$ cat src/rtl/tlb_refill_ctrl.sv
// Shares one TLB between the fetch (port 0) and data (port 1) ports, walking a single-level
// page table on a miss. Define TLB_CTRL_RR_EN for round-robin instead of fixed priority.
module tlb_refill_ctrl #(
    parameter int unsigned entries   = 4,
    parameter int unsigned bit_count = 32,
    parameter int unsigned page_size = 4096
) (
    input  logic                                    clk,
    input  logic                                    rst,
    input  logic                                    req0_valid,
    input  logic [bit_count-1:0]                    req0_vaddr,
    input  logic                                    req1_valid,
    input  logic [bit_count-1:0]                    req1_vaddr,
    output logic                                    resp0_valid,
    output logic                                    resp1_valid,
    output logic [bit_count-1:0]                    resp_paddr,
    output logic                                    resp_fault,
    input  logic [bit_count-1:0]                    ptbr,
    output logic                                    tlb_lookup_valid,
    output logic [bit_count-1:0]                    tlb_vaddr,
    input  logic                                    tlb_hit,
    input  logic [bit_count-1:0]                    tlb_paddr,
    output logic                                    tlb_fill_valid,
    output logic [$clog2(entries)-1:0]              tlb_fill_idx,
    output logic [bit_count-$clog2(page_size)-1:0]  tlb_fill_vpn,
    output logic [bit_count-$clog2(page_size)-1:0]  tlb_fill_ppn,
    output logic                                    mem_req,
    output logic [bit_count-1:0]                    mem_addr,
    input  logic                                    mem_ack,
    input  logic [bit_count-1:0]                    mem_rdata
);

    localparam int unsigned OW = $clog2(page_size);
    localparam int unsigned PW = bit_count - OW;
    localparam int unsigned IW = $clog2(entries);

    typedef enum logic [2:0] {StIdle, StLookup, StCheck, StWalk, StFill, StResp} state_e;

    state_e               state_q;
    logic                 port_q;
    logic [bit_count-1:0] vaddr_q;
    logic [PW-1:0]        ppn_q;
    logic [IW-1:0]        fill_ptr_q;
    logic                 resp0_q;
    logic                 resp1_q;
    logic [bit_count-1:0] paddr_q;
    logic                 fault_q;
    logic                 lookup_q;
    logic                 fill_q;
    logic                 mem_req_q;
    logic [bit_count-1:0] mem_addr_q;
`ifdef TLB_CTRL_RR_EN
    logic                 prio_q;
`endif

    logic                 gnt_port;
    logic [bit_count-1:0] pte_addr;
    logic                 unused_rdata;

    always_comb begin
        gnt_port = 1'b0;
`ifdef TLB_CTRL_RR_EN
        if (req0_valid && req1_valid) begin
            gnt_port = prio_q;
        end else begin
            gnt_port = req1_valid;
        end
`else
        // Port 0 always wins; port 1 is only taken when port 0 is idle.
        gnt_port = !req0_valid;
`endif
    end

    assign pte_addr     = ptbr + bit_count'({vaddr_q[bit_count-1:OW], 2'b00});
    assign unused_rdata = ^mem_rdata[OW-1:1];

    always_ff @(posedge clk) begin
        if (rst) begin
            state_q    <= StIdle;
            port_q     <= 1'b0;
            vaddr_q    <= '0;
            ppn_q      <= '0;
            fill_ptr_q <= '0;
            resp0_q    <= 1'b0;
            resp1_q    <= 1'b0;
            paddr_q    <= '0;
            fault_q    <= 1'b0;
            lookup_q   <= 1'b0;
            fill_q     <= 1'b0;
            mem_req_q  <= 1'b0;
            mem_addr_q <= '0;
`ifdef TLB_CTRL_RR_EN
            prio_q     <= 1'b0;
`endif
        end else begin
            resp0_q  <= 1'b0;
            resp1_q  <= 1'b0;
            lookup_q <= 1'b0;
            fill_q   <= 1'b0;
            unique case (state_q)
                StIdle: begin
                    if (req0_valid || req1_valid) begin
                        port_q   <= gnt_port;
                        vaddr_q  <= gnt_port ? req1_vaddr : req0_vaddr;
                        lookup_q <= 1'b1;
                        state_q  <= StLookup;
`ifdef TLB_CTRL_RR_EN
                        prio_q   <= !gnt_port;
`endif
                    end
                end
                StLookup: state_q <= StCheck;
                StCheck: begin
                    if (tlb_hit) begin
                        paddr_q <= tlb_paddr;
                        fault_q <= 1'b0;
                        resp0_q <= !port_q;
                        resp1_q <= port_q;
                        state_q <= StResp;
                    end else begin
                        mem_req_q  <= 1'b1;
                        mem_addr_q <= pte_addr;
                        state_q    <= StWalk;
                    end
                end
                StWalk: begin
                    if (mem_ack) begin
                        mem_req_q <= 1'b0;
                        if (mem_rdata[0]) begin
                            ppn_q   <= mem_rdata[bit_count-1:OW];
                            fill_q  <= 1'b1;
                            state_q <= StFill;
                        end else begin
                            fault_q <= 1'b1;
                            paddr_q <= '0;
                            resp0_q <= !port_q;
                            resp1_q <= port_q;
                            state_q <= StResp;
                        end
                    end
                end
                StFill: begin
                    fill_ptr_q <= fill_ptr_q + IW'(1);
                    paddr_q    <= {ppn_q, vaddr_q[OW-1:0]};
                    fault_q    <= 1'b0;
                    resp0_q    <= !port_q;
                    resp1_q    <= port_q;
                    state_q    <= StResp;
                end
                StResp:  state_q <= StIdle;
                default: state_q <= StIdle;
            endcase
        end
    end

    assign resp0_valid      = resp0_q;
    assign resp1_valid      = resp1_q;
    assign resp_paddr       = paddr_q;
    assign resp_fault       = fault_q;
    assign tlb_lookup_valid = lookup_q;
    assign tlb_vaddr        = vaddr_q;
    assign tlb_fill_valid   = fill_q;
    assign tlb_fill_idx     = fill_ptr_q;
    assign tlb_fill_vpn     = vaddr_q[bit_count-1:OW];
    assign tlb_fill_ppn     = ppn_q;
    assign mem_req          = mem_req_q;
    assign mem_addr         = mem_addr_q;

endmodule

$ cat config.mk
export PLATFORM = ihp-sg13g2
export DESIGN_NAME = tlb_refill_ctrl
export DESIGN_NICKNAME = d
export VERILOG_FILES = /design/src/rtl/tlb_refill_ctrl.sv
export SDC_FILE = /design/constraint.sdc
export NUM_CORES = 1
export LEC_CHECK = 0
export BUFFER_PORTS_ARGS = -buffer_cell sg13g2_buf_2
export CORE_UTILIZATION = 50
export CTS_CLUSTER_DIAMETER = 60
export CTS_CLUSTER_SIZE = 7
export DETAILED_ROUTE_END_ITERATION = 10
export PLACE_DENSITY = 0.94
export REMOVE_ABC_BUFFERS = 1
export SYNTH_ARGS = -nofsm -noshare
export SYNTH_HDL_FRONTEND = slang
export SYNTH_SLANG_ARGS = --single-unit
$ cat constraint.sdc
create_clock -name clk -period 1.89 [get_ports clk]
set_input_delay 0.0945 -clock clk [delete_from_list [all_inputs] [get_ports clk]]
set_output_delay 0.0945 -clock clk [all_outputs]
set_load 0.03 [all_outputs]
==> results.py, run 1 <==
metrics = {
    "worst_hold_path": {
        "min_from": "req0_vaddr[19]",
        "hold-path-cell-count": 5,
        "min_to": "tlb_vaddr[19]",
        "min_path_type": "primary input to flop",
    },
    "setup_path": {
        "cp.arrival_ps": 2050,
        "path_cells": "xor2_1 -> nand3_1 -> o21ai_1 -> buf_2 -> buf_1 -> a21oi_1 -> a21oi_2 -> or3_1 -> a21o_1 -> nand4_1 -> o21ai_1",
        "cp.required_ps": 2120,
        "worstSetupStartpointType": "flop",
        "critical-path-max-stage-delay_ps": 250,
        "slowest_stage": "dfrbpq_1",
        "path_class": "flop to flop",
        "path_max_fanout": 6,
        "r2r_slack_ps": 70,
        "r2r_start": "tlb_vaddr[19]",
        "end_kind": "flop",
        "crit_top_cell": "o21ai_1",
        "reg2regPathDepth": 11,
        "reg2reg_to": "mem_addr[19]",
    },
    "finish": {
        "seqCellArea_sq_um": 6271,
        "drive_gt1_share_pct": 26.06,
        "diodes": 0,
        "multi_input_area_sq_um": 5699,
        "fill_cells": 950,
        "area_delta_synth_final_pct": 50.99,
        "fin_nets": 1561,
    },
    "routing": {
        "drc": 0,
        "viasPerCell": 5.912,
        "drt_iter0_markers": 890,
        "dr.pass1.iters": 5,
        "avgRoutedWirePerCell_um": 30.03,
        "vias": 8235,
        "antenna_left": 0,
        "drt_wl_total_mm": 41.84,
    },
    "synthesis": {
        "ys_types": 29,
        "synthFlopType": "dfrbpq_1",
        "yosysWarningCount": 1,
        "syn_avg_cell_area_sq_um": 15.24,
        "syn-cell-area_sq_um": 12680,
        "synth_xor_area_share_pct": 5.494,
        "yosys.area.top_type": "dfrbpq_1",
        "synth_top_area_share_pct": 49.45,
        "ys_seq_area_share_pct": 49.45,
        "synth_commonest_cells": "128 x dfrbpq_1, 123 x a21oi_1, 112 x nor2_1",
        "synth_comb_area_leader": "simple AND/OR/NAND/NOR gates",
        "synth_area_leaders": "dfrbpq_1 49%, a21oi_1 8.8%, nor2_1 6.4%",
        "synth.most_common_cell": "dfrbpq_1",
        "synth_compound_area_share_pct": 16.67,
        "synth-simple-area-share_pct": 22.74,
        "syn_inst": 832,
        "synthMuxAreaShare_pct": 0,
        "ys_ff_latch": 128,
    },
    "floorplan": {
        "ioPinCount": 310,
        "die_w_um": 194.3,
        "row_count": 41,
        "start_util_pct": 51.50,
        "tap-cell-count": 0,
        "die_h_um": 194.3,
        "die_area_sq_um": 37740,
        "core-area_sq_um": 24620,
    },
    "run": {
        "cap_viol_max_count": 0,
    },
    "placed_design": {
        "place_congestion": 0.6062,
        "io_buffers": 298,
        "pre_cts_ws_ps": 55.24,
        "dp_hpwl_mm": 27.84,
    },
    "clocking": {
        "cts_tree": "done",
        "clk_pin_slew_worst_paths_ps": 20,
        "cts.path.max_buffers": 3,
        "cts_sinks": 128,
        "clk_latency_ps": 370,
        "cts-root-buf": "buf_8",
        "htreeDepth": 5,
        "numCtsBuffers": 49,
    },
    "grt": {
        "gr-total-overflow": 0,
        "grt_antenna_before_repair": 0,
        "grt_pass1_vias": 7914,
        "grt_pass1_wl_mm": 60.37,
        "gr-usage-all-layers_pct": 14.40,
        "grt_start_max_net_pins": 17,
    },
    "pwr": {
        "vdd_drop_max_uv": 8127,
        "pwr-share-clk_pct": 38.3,
        "power_density_nw_per_um2": 482.8,
        "p_switching_w": 0.002119,
        "sw_frac_of_total_pct": 22.92,
        "sequentialPowerShare_pct": 44.7,
        "p_int_w": 0.007125,
        "comb_power_share_pct": 17.1,
        "leakage_nw": 516.9,
    },
    "timing": {
        "fin_ws_ps": 71.91,
        "setup_violations": 0,
        "slew_violations": 0,
        "timing.hold.ws_ps": 26.00,
        "period_minus_slack_ps": 1818,
        "min_period_over_period_pct": 96.20,
        "slew_headroom_pct": 88.16,
        "tightest_slew_ps": 296.8,
        "finClkSkew_ps": 6.457,
        "fmax_mhz": 550.0,
        "hold_viol_final": 0,
        "drv_fanout": 1,
        "rsz0062_at_grt": "true",
    },
    "run_status": {
        "status": "finished with violations",
        "violations": "max-fanout violations",
    },
}
[power by group through the flow]
| stage | Combinational, W | Sequential, W | Clock, W |
|---|---|---|---|
| floorplan | 0.000570 | 0.00437 | 0 |
| global placement | 0.00135 | 0.00413 | 0 |
| detailed placement | 0.00140 | 0.00415 | 0 |
| CTS | 0.00150 | 0.00412 | 0.00351 |
| global route | 0.00169 | 0.00415 | 0.00367 |
| finish | 0.00158 | 0.00413 | 0.00354 |
[sequential cells by signal (all words and copies together) (netlist names)]
| signal | cells |
|---|---|
| tlb_vaddr | 32 |
| resp0_valid | 1 |
| resp1_valid | 1 |
| mem_addr | 32 |
| port_q | 1 |
| tlb_fill_idx | 2 |
| state_q | 3 |
| resp_paddr | 32 |
| tlb_lookup_valid | 1 |
| tlb_fill_ppn | 20 |
| tlb_fill_valid | 1 |
| resp_fault | 1 |
| mem_req | 1 |
[logic make-up (layout without fill, tap and decap cells)]
group | Yosys count | in the layout
and+or+nand+nor | 352 | 352
DFF | 128 | 128
other | 1 | 128
xor gates and xnor gates | 48 | 48
AOI/OAI and AO/OA | 206 | 206
buffers and inverters | 97 | 531
[cell usage in the layout, fill, tap and decap left out, drive strengths merged, types with 38 or more instances in the layout]
master | synthesis | final
nor2 | 112 | 112
tiehi | 1 | 128
dlygate4sd3 | 0 | 76
dfrbpq | 128 | 128
nand2 | 88 | 88
a221oi | 38 | 38
nor2b | 69 | 69
nor3 | 44 | 44
buf | 83 | 441
a21oi | 124 | 124
[through the flow]
stage          instance area (sq um)  instances  total power (W)  setup TNS (ps)  utilization (%)
2_1_floorplan                  12970        876         0.004935          -15960                -
3_3_place_gp                   16350       1263         0.005488               0            66.40
3_5_place_dp                   16350       1263         0.005543               0            66.40
4_1_cts                        19080       1387         0.009140               0            77.48
5_1_grt                        19150       1393         0.009513          -277.9            77.76
6_report                       19150       1393         0.009244               0            77.76
[how the worst max path moves through the flow]
stage	startpoint	to	slack, ps
final	tlb_vaddr[19]	mem_addr[19]	70
after floorplan	state_q[0]	resp_paddr[0]	-460
after detailed placement	tlb_vaddr[13]	mem_addr[30]	60
after CTS	tlb_vaddr[13]	mem_addr[30]	30
after global placement	tlb_vaddr[13]	mem_addr[30]	120
after global routing	tlb_vaddr[20]	mem_addr[31]	-50
[critical path: cells and delay by family (launching register included)]
kind,cells,cell delay (ps)
AOI/OAI and AO/OA,5,550
xor gates and xnor gates,1,240
buffers and inverters,2,230
DFF,1,250
and+or+nand+nor,3,410
[routing by layer]
| metal | vias up | wire [um] | GRT usage [%] |
|---|---|---|---|
| Metal5 | - | 40 | 0 |
| Metal4 | 8 | 3673 | 1.466 |
| Metal3 | 524 | 16490 | 19.98 |
| Metal2 | 3790 | 21640 | 38.27 |
| Metal1 | 3913 | - | - |
[final cells by class]
class	instances	area share, %
inverter	14	0.3980
multi-input combinational	606	29.76
sequential	128	32.75
timing repair buffer	468	24.38
clock buffer	49	7.856
tie	128	4.852
[what timing repair did]
item	CTS	global route
endpoints found under the hold margin	73	1
endpoints found under the setup margin	0	14
resized for setup	0	1
setup buffers	0	5
hold buffers	75	1
No activity file was read; power rests on OpenSTA's default activity.
==> run 2: changes to the inputs <==
PLACE_DENSITY = 0.82   (was 0.94)
==> run 2 against run 1 <==
Effect of this change: the run still ends with max-fanout violations unresolved; non-clock buffer count grew 8; largest cell class unchanged; highest routed layer unchanged; clock skew shrank 1.8 ps; largest power group unchanged; critical path depth stayed put; register-to-register slack better by 50 ps; via count fell by 5.6%; critical path type unchanged; fmax increased by 2.9%.
==> results.py, run 2 (same netlist as run 1, synthesis figures left out) <==
metrics = {
    "setup_path": {
        "worstSetupStartpointType": "flop",
        "path_class": "flop to flop",
        "startpoint": "tlb_vaddr[14]",
        "r2r_start": "tlb_vaddr[14]",
        "slowest_stage": "dfrbpq_1",
        "path_cells": "or2_1 -> and4_1 -> a22oi_1 -> o21ai_1 -> buf_2 -> a21oi_1 -> a21oi_1 -> or3_1 -> a21o_1 -> nand4_1 -> o21ai_1",
        "path_max_fanout": 6,
        "cp.required_ps": 2120,
        "critical-path-max-stage-delay_ps": 230,
        "end_kind": "flop",
        "cp.arrival_ps": 1990,
    },
    "timing": {
        "tightest_slew_ps": 396.3,
        "min_period_over_period_pct": 93.45,
        "setup_violations": 0,
        "finClkSkew_ps": 4.683,
        "hold_viol_final": 0,
        "rsz0062_at_grt": "false",
        "fmax_mhz": 566.2,
        "period_minus_slack_ps": 1766,
        "slew_violations": 0,
        "drv_fanout": 1,
        "slew_headroom_pct": 84.19,
    },
    "finish": {
        "area_delta_synth_final_pct": 51.62,
        "diodes": 0,
        "layout_commonest_cell": "buf_2",
        "final_util_pct": 78.09,
        "drive_gt1_share_pct": 25.41,
        "fin_nets": 1569,
        "fill_cells": 994,
        "layout_common_cells": "299 x buf_2, 128 x tiehi, 125 x dfrbpq_1, 123 x a21oi_1, 112 x nor2_1",
        "fin_cells": 1401,
    },
    "pwr": {
        "comb_power_share_pct": 16.7,
        "p_int_w": 0.007129,
        "p_switching_w": 0.002063,
        "leakage_nw": 503.6,
        "sw_frac_of_total_pct": 22.44,
        "vdd_drop_max_uv": 6158,
        "pwr-share-clk_pct": 38.4,
        "sequentialPowerShare_pct": 44.9,
        "power_density_nw_per_um2": 478.1,
    },
    "clocking": {
        "numCtsBuffers": 49,
        "clk_pin_slew_worst_paths_ps": 20,
        "cts-root-buf": "buf_8",
        "htreeDepth": 5,
        "cts_sinks": 128,
        "cts_tree": "done",
        "cts.path.max_buffers": 3,
        "clk_latency_ps": 370,
    },
    "floorplan": {
        "die_area_sq_um": 37740,
        "core-area_sq_um": 24620,
        "start_util_pct": 51.50,
        "die_w_um": 194.3,
        "ioPinCount": 310,
        "die_h_um": 194.3,
        "tap-cell-count": 0,
        "row_count": 41,
    },
    "placed_design": {
        "dp_hpwl_mm": 26.66,
        "dpl.cell_count": 1261,
        "place_congestion": 0.6044,
        "io_buffers": 298,
    },
    "routing": {
        "metal4WireLength_mm": 2.033,
        "vias": 7770,
        "viasPerCell": 5.546,
        "drt_wl_total_mm": 37.89,
        "drc": 0,
        "antenna_left": 0,
        "dr.pass1.iters": 5,
        "drt_iter0_markers": 632,
        "wl_metal3_mm": 15.76,
        "metal2_length_mm": 20.07,
        "avgRoutedWirePerCell_um": 27.04,
    },
    "grt": {
        "use_metal3_pct": 19.15,
        "grt_antenna_before_repair": 0,
        "grt_pass1_vias": 7645,
        "use_metal4_pct": 0.6620,
        "busiest_layer": "Metal2",
        "grt_use_metal2_pct": 33.87,
        "grt_pass1_wl_mm": 55.55,
        "gr-total-overflow": 0,
        "gr-usage-all-layers_pct": 13.02,
        "grt_start_max_net_pins": 17,
    },
    "run_status": {
        "status": "finished with violations",
        "violations": "max-fanout violations",
    },
    "worst_hold_path": {
        "min_path_type": "primary input to flop",
        "min_from": "tlb_paddr[3]",
    },
    "run": {
        "cap_viol_max_count": 0,
    },
}
run 2: area by class of cell:
class | count | area [sq um] | area share (%)
clock buffers | 49 | 1504 | 7.823
inverters | 14 | 76.20 | 0.3963
multi-input cells | 606 | 5694 | 29.61
flip-flops and latches | 128 | 6276 | 32.64
tie cells | 128 | 929.0 | 4.832
repair buffers | 476 | 4748 | 24.70
run 2: worst paths after layout:
path                                      end  slack, ps  cells after the start
worst max-delay path             mem_addr[19]        120                     11
worst min-delay path            resp_paddr[3]         20                      3
worst max register to register   mem_addr[19]        120                     11
worst min register to register    resp0_valid        260                      1
run 2: what timing repair did:
action | CTS | global route
hold endpoints to repair | 80 | 1
hold buffers | 81 | 1
endpoints found under the setup margin | 0 | 6
gates resized for setup | 0 | 4
setup buffers | 0 | 9
run 2: stage by stage:
step                instance area [sq um]  TNS [ps]  setup WS, ps  hold WS [ps]  total power, W
CTS                                 19140         0         78.09         2.180        0.009147
global placement                    16310         0         160.4         246.5        0.005494
global route                        19230         0         9.773         2.820        0.009486
detailed placement                  16310         0         96.97         248.5        0.005529
floorplan                           12970    -15960        -460.2         147.2        0.004935
finish                              19230         0         123.7         15.39        0.009192
run 2: worst max-delay path: cells and delay by family (launching register included):
family,cells,cell delay (ps)
flops,1,230
buf+inv,1,150
simple gates,4,530
compound gates,6,700
run 2: power groups by stage:
stage / combinational [W] / sequential (W) / clock (W)
floorplan: 0.000570 / 0.00437 / 0
global placement: 0.00136 / 0.00414 / 0
detailed placement: 0.00138 / 0.00415 / 0
CTS: 0.00150 / 0.00412 / 0.00353
global route: 0.00166 / 0.00415 / 0.00368
finish: 0.00154 / 0.00413 / 0.00353
run 2: layer usage:
layer | share of wire [%] | up-vias
Metal5 | 0.053 | -
Metal2 | 53 | 3521
Metal1 | - | 3933
Metal4 | 5.4 | 4
Metal3 | 42 | 312
==> run 3: changes to the inputs <==
CORE_ASPECT_RATIO = 1.5   (was unset)
==> run 3 against run 2 <==
Effect of this change: the flow still finishes with violations (max-fanout violations); die area rose by 0.61%; hold slack improved by 0.67 ps; clock skew up 4.2 ps; fmax decreased by 1.6%; flip-flop and latch count is the same; design area shrank 0.56%; clock-buffer cell count did not move; worst setup slack got worse by 29 ps; sequential share of layout area up 0.17 points; combinational power is essentially flat; clock power hardly changed; critical path type unchanged; critical endpoint is now mem_addr[30].
==> results.py, run 3 (same netlist as run 1, synthesis figures left out) <==
metrics = {
    "clocking": {
        "cts_tree": "done",
        "cts.path.max_buffers": 3,
        "htreeDepth": 5,
        "clk_pin_slew_worst_paths_ps": 20,
        "cts-root-buf": "buf_8",
        "cts_sinks": 128,
        "numCtsBuffers": 49,
        "clk_latency_ps": 360,
    },
    "setup_path": {
        "path_class": "flop to flop",
        "startpoint": "tlb_vaddr[14]",
        "end_kind": "flop",
        "cp.required_ps": 2130,
        "cp.arrival_ps": 2030,
        "path_max_fanout": 6,
        "r2r_start": "tlb_vaddr[14]",
        "worstSetupStartpointType": "flop",
    },
    "pwr": {
        "power_density_nw_per_um2": 481.1,
        "p_total_w": 0.009200,
        "leakage_nw": 528.3,
        "vdd_drop_max_uv": 8556,
    },
    "grt": {
        "grt_start_max_net_pins": 17,
        "grt_antenna_before_repair": 0,
        "grt_pass1_wl_mm": 54.55,
        "gr-total-overflow": 0,
        "gr-usage-all-layers_pct": 12.80,
        "grt_pass1_vias": 7646,
    },
    "floorplan": {
        "row_count": 51,
        "start_util_pct": 50.76,
        "die_h_um": 230.0,
        "ioPinCount": 310,
        "die_area_sq_um": 37960,
        "die_w_um": 165.0,
        "tap-cell-count": 0,
        "core-area_sq_um": 24980,
    },
    "timing": {
        "period_minus_slack_ps": 1795,
        "tightest_slew_ps": 434.0,
        "finClkSkew_ps": 8.833,
        "slew_headroom_pct": 82.69,
        "drv_fanout": 1,
        "fin_tns_setup_ps": 0,
        "slew_violations": 0,
        "min_period_over_period_pct": 94.98,
        "rsz0062_at_grt": "true",
        "hold_viol_final": 0,
        "setup_violations": 0,
        "fmax_mhz": 557.1,
    },
    "routing": {
        "drt_wl_total_mm": 37.30,
        "antenna_left": 0,
        "drt_iter0_markers": 672,
        "dr.pass1.iters": 5,
        "vias": 7829,
        "viasPerCell": 5.608,
        "avgRoutedWirePerCell_um": 26.72,
        "drc": 0,
    },
    "worst_hold_path": {
        "min_path_type": "primary input to flop",
        "min_from": "ptbr[2]",
    },
    "finish": {
        "stdcell_area_sq_um": 19120,
        "fill_cells": 1031,
        "layout_commonest_cell": "buf_2",
        "drive_gt1_share_pct": 26.00,
        "seqCellArea_sq_um": 6274,
        "area_delta_synth_final_pct": 50.78,
        "diodes": 0,
        "multi_input_area_sq_um": 5703,
        "fin_nets": 1564,
        "layout_common_cells": "303 x buf_2, 128 x tiehi, 126 x dfrbpq_1, 123 x a21oi_1, 112 x nor2_1",
    },
    "placed_design": {
        "io_buffers": 298,
        "dp_hpwl_mm": 26.86,
        "place_congestion": 0.6033,
        "dpl_cell_area_sq_um": 16380,
    },
    "run_status": {
        "status": "finished with violations",
        "violations": "max-fanout violations",
    },
    "run": {
        "cap_viol_max_count": 0,
    },
}
## run 3: cell types whose count changed in the layout (fill, tap and decap cells not counted), sizes merged
cell,previous run,this run
dlygate4sd3,82,71
buf,443,449
## run 3: cell type report
type	count	share of cell area [%]
Multi-Input combinational cell	606	29.83
Timing Repair Buffer	471	24.24
Clock buffer	49	7.867
Tie cell	128	4.859
Inverter	14	0.3986
Sequential cell	128	32.81
## run 3: metrics by stage
step | hold WS, ps | setup WS, ps | instances | util, %
floorplan | 147.2 | -460.2 | 876 | -
global placement | 249.5 | 127.1 | 1268 | 65.56
detailed placement | 256.1 | 43.35 | 1268 | 65.56
CTS | 0.6350 | 24.65 | 1386 | 76.09
global route | 1.226 | -63.09 | 1396 | 76.53
finish | 16.06 | 94.93 | 1396 | 76.53
## run 3: what timing repair did
item	4_1_cts	5_1_grt
gates resized for setup	0	4
endpoints found under the setup margin	0	13
hold buffers	69	2
hold endpoints to repair	68	2
setup buffers	0	8
## run 3: final timing paths
kind	to	slack [ps]	cells past startpoint
max	mem_addr[30]	90	12
min	mem_addr[2]	20	4
max reg2reg	mem_addr[30]	90	12
min reg2reg	resp0_valid	260	1
## run 3: report_power, final
part           internal (W)  switching [W]  total, W
combinational      0.000628       0.000913   0.00154
clock               0.00250        0.00104   0.00354
sequential          0.00399       0.000121   0.00411
## run 3: worst max-delay path: stages (launching register included)
cell      delay, ps
dfrbpq_1        230
or2_1           110
and4_1          160
a22oi_1         100
o21ai_1         140
buf_1           110
a21oi_2          60
a221oi_1        210
o21ai_1         110
buf_4           110
nor3_1          130
xnor2_1         120
a21oi_1          80
## run 3: per-layer routing
metal	share of wire (%)	routed length, um	GRT usage, %
Metal3	40	14960	17.76
Metal4	6.5	2408	0.8210
Metal2	53	19910	34.42
Metal5	0.046	17	0
